--- config.mk ---
export PLATFORM = ihp-sg13g2
export DESIGN_NAME = sync_register_bank_rx
export DESIGN_NICKNAME = d
export VERILOG_FILES = /design/src/rtl/sync_register_bank_rx.sv
export SDC_FILE = /design/constraint.sdc
export NUM_CORES = 1
export LEC_CHECK = 0
export BUFFER_PORTS_ARGS = -buffer_cell sg13g2_buf_1
export CAP_MARGIN = 20
export CORE_ASPECT_RATIO = 1.75
export CORE_UTILIZATION = 45
export DETAILED_ROUTE_END_ITERATION = 7
export HOLD_SLACK_MARGIN = 0.1
export MAX_ROUTING_LAYER = Metal4
export PLACE_DENSITY = 0.81
export SYNTH_ARGS = -nofsm -noshare
export SYNTH_HDL_FRONTEND = slang
export SYNTH_SLANG_ARGS = --single-unit
--- constraint.sdc ---
create_clock -name CLK -period 1.9 [get_ports CLK]
set_clock_uncertainty 0.1 [all_clocks]
set_input_delay 0.095 -clock CLK [delete_from_list [all_inputs] [get_ports CLK]]
set_output_delay 0.095 -clock CLK [all_outputs]
set_load 0.01 [all_outputs]
--- src/rtl/sync_register_bank_rx.sv ---
// Receive side of a bank of toggle-handshake register transfers.
// Each channel synchronises its request toggle, captures its data word and returns an ack toggle.
module sync_register_bank_rx #(
  parameter int unsigned width     = 8,
  parameter int unsigned channels  = 4,
  parameter int unsigned syncDepth = 2,
  parameter logic [channels*width-1:0] init = '0
) (
  input  logic                        CLK,
  input  logic                        RST,
  input  logic [channels-1:0]         sREQ,
  input  logic [channels*width-1:0]   sD_IN,
  input  logic                        dHOLD,
  input  logic [channels-1:0]         dCLR,
  output logic [channels-1:0]         dACK,
  output logic [channels*width-1:0]   dD_OUT,
  output logic [channels-1:0]         dUPDATED,
  output logic [channels-1:0]         dVALID
);

  logic [channels-1:0]       sync_q [syncDepth];
  logic [channels-1:0]       seen_q, seen_d;
  logic [channels-1:0]       upd_q, upd_d;
  logic [channels-1:0]       valid_q, valid_d;
  logic [channels*width-1:0] data_q, data_d;
  logic [channels-1:0]       sync_last;
  logic [channels-1:0]       pend;
  logic [channels-1:0]       load;

  assign sync_last = sync_q[syncDepth-1];
  assign pend      = sync_last ^ seen_q;
  // dHOLD freezes the whole bank so all channels can be read as one snapshot.
  assign load      = pend & {channels{~dHOLD}};

  for (genvar gi = 0; gi < channels; gi++) begin : g_chan
    assign seen_d[gi]  = load[gi] ? sync_last[gi] : seen_q[gi];
    assign upd_d[gi]   = load[gi];
    // A load on the same edge as a clear wins.
    assign valid_d[gi] = load[gi] | (valid_q[gi] & ~dCLR[gi]);
    assign data_d[gi*width +: width] =
      load[gi] ? sD_IN[gi*width +: width] : data_q[gi*width +: width];
  end

  always_ff @(posedge CLK or posedge RST) begin
    if (RST) begin
      for (int s = 0; s < int'(syncDepth); s++) sync_q[s] <= '0;
      seen_q  <= '0;
      upd_q   <= '0;
      valid_q <= '0;
      data_q  <= init;
    end else begin
      sync_q[0] <= sREQ;
      for (int s = 1; s < int'(syncDepth); s++) sync_q[s] <= sync_q[s-1];
      seen_q  <= seen_d;
      upd_q   <= upd_d;
      valid_q <= valid_d;
      data_q  <= data_d;
    end
  end

  assign dACK     = seen_q;
  assign dD_OUT   = data_q;
  assign dUPDATED = upd_q;
  assign dVALID   = valid_q;

endmodule

==> results.yml, run 1 <==
outcome:
  outcome: "finished clean"
die:
  die_width_um: 102
  taps: 0
  pin_count: 87
  num_rows: 30
  initial_core_util: 0.465
  die_area_um2: 15400
  core_area_um2: 7510
  die_h_um: 152
clocking:
  cts_resized: 0
  cts_sinks: 52
  root_buffer: "buf_4"
  cts_max_level: 3
  cts_setup_buffers: 0
  clk_pin_slew_ns: 0.05
  hold_buffers: 45
  clock_latency_ns: 0.22
  cts_tree: "built"
  cts_buffers: 9
  clock_path_buffers: 2
logic_synthesis:
  synthMuxAreaShare: 0.189
  synth_comb_area_leader: "multiplexers"
  syn-instance-count: 110
  syn-cell-area_um2: 3500
  synthFlopType: "dfrbpq_1"
  synth_area_leaders: "dfrbpq_1 73%, mux2_1 17%, buf_8 2.7%"
  yosys_warnings: 1
  synth-xor-area-share: 0.0166
  post_synth.cell_area_avg_um2: 31.8
  ys_types: 10
  synth-simple-area-share: 0.0228
  synth_compound_area_frac: 0.0104
  ys_ff_latch: 52
  synth_commonest_cells: "52 x dfrbpq_1, 32 x mux2_1"
  synthesis.nets: 153
  synth.most_common_cell: "dfrbpq_1"
  netlist.area_leader.share: 0.729
  synth-seq-area-share: 0.729
  yosys.area.top_type: "dfrbpq_1"
worst_setup_path:
  worst-setup-path-type: "in2reg"
  cp_data_arrival_time_ns: 1.30
  path_max_fanout: 8
  cp_cell_sequence: "dlygate4sd3_1 > buf_1 > buf_1 > nor2_2 > buf_1 > mux2_1"
  cpMaxStageDelayCell: "dlygate4sd3_1"
  setup.worst_path.end_class: "flip-flop"
  crit_buf_inv: 4
  crit_path_frequent_cell: "buf_1"
  crit_required_ns: 1.91
  worst_setup_path_start_kind: "input port"
  cp_top_family: "buffers and inverters"
  cp_slowest_stage_delay_ns: 0.36
power_and_ir_drop:
  p_leak_nw: 202
  switching_share: 0.177
  p_int_mw: 2.12
  peakVddDrop_mv: 4.85
  p_per_area_nw_per_um2: 516
  clkPwrFrac: 0.156
  seq_power_share: 0.686
  pwr-share-comb: 0.157
  power_switching_mw: 0.458
grt:
  grt_pass1_wl_um: 10700
  grt_pass1_vias: 1509
  antenna_found_initial: 0
  grt_usage: 0.0898
  grt-ovfl-total: 0
  grt_max_degree: 9
placement:
  io_buffers: 86
  pre_cts_slack_ns: 0.752
  hpwl_um: 4900
  gp_congestion: 0.695
sta:
  hold_viol_final: 0
  setup_viol_count_final: 0
  drv_fanout: 0
  holdWs_ns: 0.101
  worst-slew-pin-transition_ns: 0.216
  rsz0062_at_grt: "no"
  tns_ns: 0
  min_period_ns: 1.30
  slew_headroom: 0.914
  period_share: 0.682
  finalMaxSlewViolations: 0
  fmax_mhz: 771
  worst_slack_ns: 0.603
finish:
  syn_to_final_growth_pct: 42.9
  fillers: 324
  fin_nets: 303
  diodes: 0
  area.sequential_um2: 2550
  post-route-util: 0.665
  multiInputGateArea_um2: 835
  drive_gt1_frac: 0.0687
routing:
  routed_via_density: 5.11
  vias: 1340
  drt_wl_total_um: 6890
  drt-initial-drc-count: 48
  drc: 0
  antenna_left: 0
  routedWlPerCell_um: 26.3
  drt_pass1_iterations: 4
job:
  cap_violations: 0
hold_path:
  hp-class: "reg2reg"
[final timing paths]
kind	start	endpoint	slack, ns	cells past startpoint
max in group asynchronous	RST	dD_OUT[29]	1.15	4
min in group asynchronous	RST	dVALID[1]	0.13	2
worst min register to register	sync_q[7]	sync_last[3]	0.10	0
worst max-delay path	dHOLD	dD_OUT[26]	0.60	6
worst min-delay path	sync_q[7]	sync_last[3]	0.10	0
worst max register to register	dACK[3]	dD_OUT[26]	0.84	4
[routing by layer]
layer	up-vias	track usage	routed length, µm
Metal4	0	0	91
Metal3	10	0.0882	2700
Metal5	-	-	0
Metal2	607	0.182	4100
Metal1	723	-	-
[placed cells by master (no fill, tap or decap)]
master         instances
buf_1                 98
buf_2                  1
buf_4                  9
dfrbpq_1              52
dlygate4sd3_1         45
inv_1                  5
mux2_1                32
mux2_2                 4
nand2b_1               4
nor2_2                 4
o21ai_1                4
xnor2_1                4
[per-stage QoR]
step                      cell area (µm²)  cells  power [mW]
final                                5000    262        2.58
after global routing                 5000    262        2.68
after CTS                            5000    262        2.58
after detailed placement             4110    204        2.13
after global placement               4110    204        2.12
after floorplan                      3500    110        1.98
[worst reg2reg max path, stage delays in order (launching register included)]
cell and delay [ns]:
dfrbpq_1 0.21, xnor2_1 0.13, nor2_2 0.08, buf_1 0.21, mux2_1 0.21
[power groups by stage]
stage	combinational, mW	sequential, mW	clock (mW)
6_report	0.406	1.77	0.403
5_1_grt	0.441	1.79	0.449
4_1_cts	0.408	1.77	0.407
3_5_place_dp	0.347	1.78	0
3_3_place_gp	0.340	1.78	0
2_1_floorplan	0.165	1.82	0
[sequential cells by signal, indices dropped and copies added, names as in the netlist]
name	cells
dACK	4
dD_OUT	32
sync_last	4
sync_q	4
dVALID	4
dUPDATED	4
[area by class of cell]
class                      instances  area share
clock buffer                       9      0.0262
clock inverter                     4     0.00436
inverter                           1     0.00109
multi-input combinational         52       0.167
sequential                        52       0.510
timing repair buffer             144       0.291
[cell families after synthesis]
logic type,count (synthesis)
flip-flops,52
AND/OR/NAND/NOR,8
XOR/XNOR,4
AO/OA/AOI/OAI,4
multiplexers,36
buffers and inverters,6
Note: power is estimated with default switching activity, not from simulation.
==> inputs of run 2 (changes only) <==
--- a/config.mk
+++ b/config.mk
@@ -8,7 +8,7 @@
 export BUFFER_PORTS_ARGS = -buffer_cell sg13g2_buf_1
 export CAP_MARGIN = 20
 export CORE_ASPECT_RATIO = 1.75
-export CORE_UTILIZATION = 45
+export CORE_UTILIZATION = 43
 export DETAILED_ROUTE_END_ITERATION = 7
 export HOLD_SLACK_MARGIN = 0.1
 export MAX_ROUTING_LAYER = Metal4
==> constraint.sdc (replaced) <==
create_clock -name CLK -period 1 [get_ports CLK]
set_clock_uncertainty 0.1 [all_clocks]
set_input_delay 0.05 -clock CLK [delete_from_list [all_inputs] [get_ports CLK]]
set_output_delay 0.05 -clock CLK [all_outputs]
set_load 0.01 [all_outputs]
==> run 2 against run 1 <==
Against the previous run:
- clock-buffer cell count is the same
- non-clock buffer count is 2 higher
- sequential share of layout area decreased by 1.0 points
- combinational power rose by 100%
- register-to-register slack got worse by 0.80 ns
- routed wire length is 8.2% higher
- die area up 3.3%
- first-iteration DRC count up 42%
- final cell count increased by 0.76%
- via count up 6.2%
- utilization shrank 2.2 points
- clock power is 90% higher
- largest cell class unchanged
==> results.yml, run 2 (synthesis gave the netlist of run 1 again) <==
sta:
  fmax_mhz: 1040
  setup_viol_count_final: 0
  slew_headroom: 0.912
  worst-slew-pin-transition_ns: 0.220
  min_period_ns: 0.959
  holdWs_ns: 0.0411
  rsz0062_at_grt: "no"
  period_share: 0.959
  hold_viol_final: 0
  drv_fanout: 0
  tns_ns: 0
  worst_slack_ns: 0.0410
  finalMaxSlewViolations: 0
finish:
  final_cell_mix: "95 x buf_1, 52 x dfrbpq_1, 44 x dlygate4sd3_1"
  final_cells: 264
  drive_gt1_frac: 0.0947
  syn_to_final_growth_pct: 45.8
  fin_nets: 305
  largest_reg_flops: 32
  final_common_cell: "buf_1"
  diodes: 0
routing:
  vias: 1423
  wl_metal3_um: 2510
  drt_pass1_iterations: 4
  routed_via_density: 5.39
  dr_wl_metal4_um: 305
  drc: 0
  drt_wl_total_um: 7460
  drt-initial-drc-count: 68
  routedWlPerCell_um: 28.3
  wl_metal2_um: 4640
  antenna_left: 0
clocking:
  root_buffer: "buf_4"
  clk_pin_slew_ns: 0.05
  cts_buffers: 9
  hold_buffers: 44
  cts_sinks: 52
  cts_setup_buffers: 0
  clock_path_buffers: 2
  cts_max_level: 3
  cts_tree: "built"
  clock_latency_ns: 0.23
  cts_resized: 0
worst_setup_path:
  crit_cells: 4
  cpMaxStageDelayCell: "dfrbpq_1"
  worst_setup_path_start_kind: "flip-flop"
  rr_worst_depth: 4
  crit_buf_inv: 1
  cp_slowest_stage_delay_ns: 0.20
  cp_cell_sequence: "xnor2_1 > nor2_2 > buf_1 > mux2_1"
  crit_required_ns: 1.02
  cp_data_arrival_time_ns: 0.98
  setup.worst_path.end_class: "flip-flop"
  worst-setup-path-type: "reg2reg"
  path_max_fanout: 6
  r2r_start: "dACK[1]"
  cp_top_family: "flip-flops"
  cp-startpoint: "dACK[1]"
grt:
  antenna_found_initial: 0
  grt_pass1_vias: 1525
  grt_pass1_wl_um: 11400
  grt_max_degree: 9
  grt-ovfl-total: 0
  grt_usage: 0.0979
power_and_ir_drop:
  seq_power_share: 0.680
  switching_share: 0.179
  pwr-share-comb: 0.165
  p_per_area_nw_per_um2: 969
  peakVddDrop_mv: 5.86
  power_switching_mw: 0.883
  clkPwrFrac: 0.155
  p_int_mw: 4.05
  p_leak_nw: 226
die:
  die_area_um2: 15900
  die_h_um: 154
  num_rows: 31
  die_width_um: 103
  taps: 0
  pin_count: 87
  core_area_um2: 7930
  initial_core_util: 0.441
placement:
  gp_congestion: 0.642
  io_buffers: 86
  dp.cells: 207
  hpwl_um: 5240
  pre_cts_slack_ns: 0.0604
outcome:
  outcome: "finished clean"
job:
  cap_violations: 0
hold_path:
  hold_depth: 2
  hp-class: "in2reg"
  worstHoldStart: "dHOLD"
run 2: cell types whose count changed in the layout (fill, tap and decap cells not counted), sizes merged:
| cell | before | now |
|---|---|---|
| buf | 108 | 111 |
| dlygate4sd3 | 45 | 44 |
run 2: final timing paths:
path | end | slack [ns]
max in group asynchronous | dUPDATED[0] | 0.13
max reg2reg | dD_OUT[10] | 0.04
max | dD_OUT[10] | 0.04
min | dUPDATED[2] | 0.04
min in group asynchronous | dVALID[1] | 0.38
min reg2reg | sync_last[1] | 0.10
run 2: per-stage QoR:
stage               utilization  total power, mW  instance area [µm²]
finish                    0.643             4.94                 5100
global route              0.643             5.14                 5100
CTS                       0.643             4.96                 5100
detailed placement        0.533             4.09                 4230
global placement          0.533             4.07                 4230
floorplan                     -             3.76                 3500
run 2: metal layers:
metal	vias to the layer above	part of all wire	GRT usage
Metal5	-	0	-
Metal4	0	0.041	0.00462
Metal3	36	0.34	0.0815
Metal2	656	0.62	0.213
Metal1	731	-	-
run 2: power by group through the flow:
stage / Sequential [mW] / Combinational (mW) / Clock (mW)
floorplan: 3.45 / 0.314 / 0
CTS: 3.35 / 0.817 / 0.786
detailed placement: 3.39 / 0.702 / 0
global route: 3.38 / 0.889 / 0.865
finish: 3.36 / 0.814 / 0.765
global placement: 3.38 / 0.692 / 0
run 2: final cells by class:
class                           instances  area (µm²)
Multi-Input combinational cell         52         835
Clock buffer                            9         131
Clock inverter                          4        21.8
Sequential cell                        52        2550
Inverter                                1        7.26
Fill cell                             347        2830
Timing Repair Buffer                  146        1550
run 2: worst register-to-register path, stage delays in order (launching register included):
cell      delay (ns)
dfrbpq_1        0.20
xnor2_1         0.13
nor2_2          0.07
buf_1           0.16
mux2_1          0.19
==> inputs of run 3 (changes only) <==
--- a/config.mk
+++ b/config.mk
@@ -12,7 +12,7 @@
 export DETAILED_ROUTE_END_ITERATION = 7
 export HOLD_SLACK_MARGIN = 0.1
 export MAX_ROUTING_LAYER = Metal4
-export PLACE_DENSITY = 0.81
+export PLACE_DENSITY = 0.77
 export SYNTH_ARGS = -nofsm -noshare
 export SYNTH_HDL_FRONTEND = slang
 export SYNTH_SLANG_ARGS = --single-unit
==> run 3 against run 2 <==
Against the previous run:
- utilization is essentially flat
- clock power is essentially flat
- highest routed layer unchanged
- non-clock buffer count did not move
- largest power group unchanged
- cell area barely moved
- routed wire length fell by 2.0%
- fmax fell by 2.4%
- worst setup slack lost 0.023 ns
- first-iteration DRC count shrank 29%
- final cell count unchanged
- sequential share of layout area is essentially flat
- total power shrank 0.46%
- clock-buffer cell count unchanged
==> results.yml, run 3 (synthesis gave the netlist of run 1 again) <==
power_and_ir_drop:
  p_leak_nw: 221
  peakVddDrop_mv: 9.69
  p_per_area_nw_per_um2: 965
hold_path:
  worstHoldStart: "sync_q[5]"
  hp-class: "reg2reg"
  min_to: "sync_last[1]"
  hold_depth: 0
worst_setup_path:
  rr_worst_depth: 4
  crit_required_ns: 1.01
  r2r_start: "dACK[3]"
  cp_slowest_stage_delay_ns: 0.36
  crit_buf_inv: 4
  worst-setup-path-type: "in2reg"
  cp_cell_sequence: "dlygate4sd3_1 > buf_1 > buf_8 > nor2_2 > buf_8 > mux2_1"
  setup.worst_path.end_class: "flip-flop"
  r2r-end: "dD_OUT[31]"
  worst_setup_path_start_kind: "input port"
  crit_path_frequent_cell: "buf_8"
  cp_top_family: "buffers and inverters"
  cpMaxStageDelayCell: "dlygate4sd3_1"
  path_max_fanout: 7
  cp_data_arrival_time_ns: 0.99
  r2r_setup_slack_ns: 0.06
finish:
  fin_nets: 305
  syn_to_final_growth_pct: 45.7
  drive_gt1_frac: 0.102
  fillers: 370
  diodes: 0
  final_cell_mix: "93 x buf_1, 52 x dfrbpq_1, 44 x dlygate4sd3_1"
  largest_reg_flops: 32
  final_common_cell: "buf_1"
outcome:
  outcome: "finished clean"
grt:
  grt_usage: 0.0938
  grt_pass1_vias: 1514
  grt_pass1_wl_um: 11000
  grt_max_degree: 9
  antenna_found_initial: 0
  grt-ovfl-total: 0
die:
  die_area_um2: 15900
  die_h_um: 154
  core_area_um2: 7930
  taps: 0
  initial_core_util: 0.441
  die_width_um: 103
  pin_count: 87
  num_rows: 31
sta:
  slew_headroom: 0.910
  hold_viol_final: 0
  worst-slew-pin-transition_ns: 0.227
  tns_ns: 0
  finalMaxSlewViolations: 0
  min_period_ns: 0.982
  setup_viol_count_final: 0
  drv_fanout: 0
  period_share: 0.982
  rsz0062_at_grt: "no"
  fmax_mhz: 1020
  holdWs_ns: 0.100
clocking:
  cts_max_level: 3
  cts_tree: "built"
  cts_resized: 0
  cts_sinks: 52
  clock_path_buffers: 2
  clk_pin_slew_ns: 0.05
  cts_buffers: 9
  root_buffer: "buf_4"
  clock_latency_ns: 0.23
routing:
  vias: 1370
  drt-initial-drc-count: 48
  routedWlPerCell_um: 27.7
  drt_pass1_iterations: 4
  wl_metal2_um: 4470
  routed.top_layer: "Metal4"
  wl_metal3_um: 2710
  antenna_left: 0
  drt_wl_total_um: 7310
  dr_wl_metal4_um: 130
  routed_via_density: 5.19
  drc: 0
job:
  cap_violations: 0
placement:
  hpwl_um: 5130
  gp_congestion: 0.697
  io_buffers: 86
==> run 3: metrics by stage <==
| stage | worst slack, ns | cell area [µm²] | power, mW | utilization | std cells |
|---|---|---|---|---|---|
| 6_report | 0.0176 | 5090 | 4.91 | 0.642 | 264 |
| 5_1_grt | 0.00315 | 5090 | 5.11 | 0.642 | 264 |
| 4_1_cts | 0.0240 | 5090 | 4.95 | 0.642 | 264 |
| 3_5_place_dp | 0.0837 | 4220 | 4.09 | 0.533 | 207 |
| 3_3_place_gp | 0.0876 | 4220 | 4.06 | 0.533 | 207 |
| 2_1_floorplan | 0.157 | 3500 | 3.76 | - | 110 |
==> run 3: repair_timing <==
| action | CTS | global route |
|---|---|---|
| hold buffers | 44 | 0 |
| setup buffers | 0 | 0 |
| endpoints found under the hold margin | 55 | 0 |
==> run 3: worst max path at each step <==
| stage | slack [ns] | cells after the start | startpoint | to |
|---|---|---|---|---|
| detailed placement | 0.08 | 4 | dACK[0] | dD_OUT[6] |
| floorplan | 0.16 | 4 | dACK[0] | dD_OUT[0] |
| global route | 0.003 | 6 | dHOLD | dD_OUT[5] |
| CTS | 0.02 | 6 | dHOLD | dD_OUT[5] |
| global placement | 0.09 | 4 | sync_last[3] | dD_OUT[25] |
| finish | 0.02 | 6 | dHOLD | dD_OUT[5] |
==> run 3: layout make-up <==
cell class,instances,area (µm²),area share
Multi-Input combinational cell,52,835,0.164
Sequential cell,52,2550,0.500
Clock inverter,4,21.8,0.00427
Inverter,1,7.26,0.00142
Timing Repair Buffer,146,1550,0.305
Clock buffer,9,131,0.0256
==> run 3: metal layers <==
| metal | vias to the layer above | GRT usage |
|---|---|---|
| Metal3 | 24 | 0.0885 |
| Metal5 | - | - |
| Metal4 | 0 | 0 |
| Metal2 | 617 | 0.195 |
| Metal1 | 729 | - |
==> run 3: report_power, final <==
group          switching (mW)  internal, mW
clock network           0.420         0.343
registers               0.113          3.24
logic                   0.332         0.464
total                   0.865          4.05
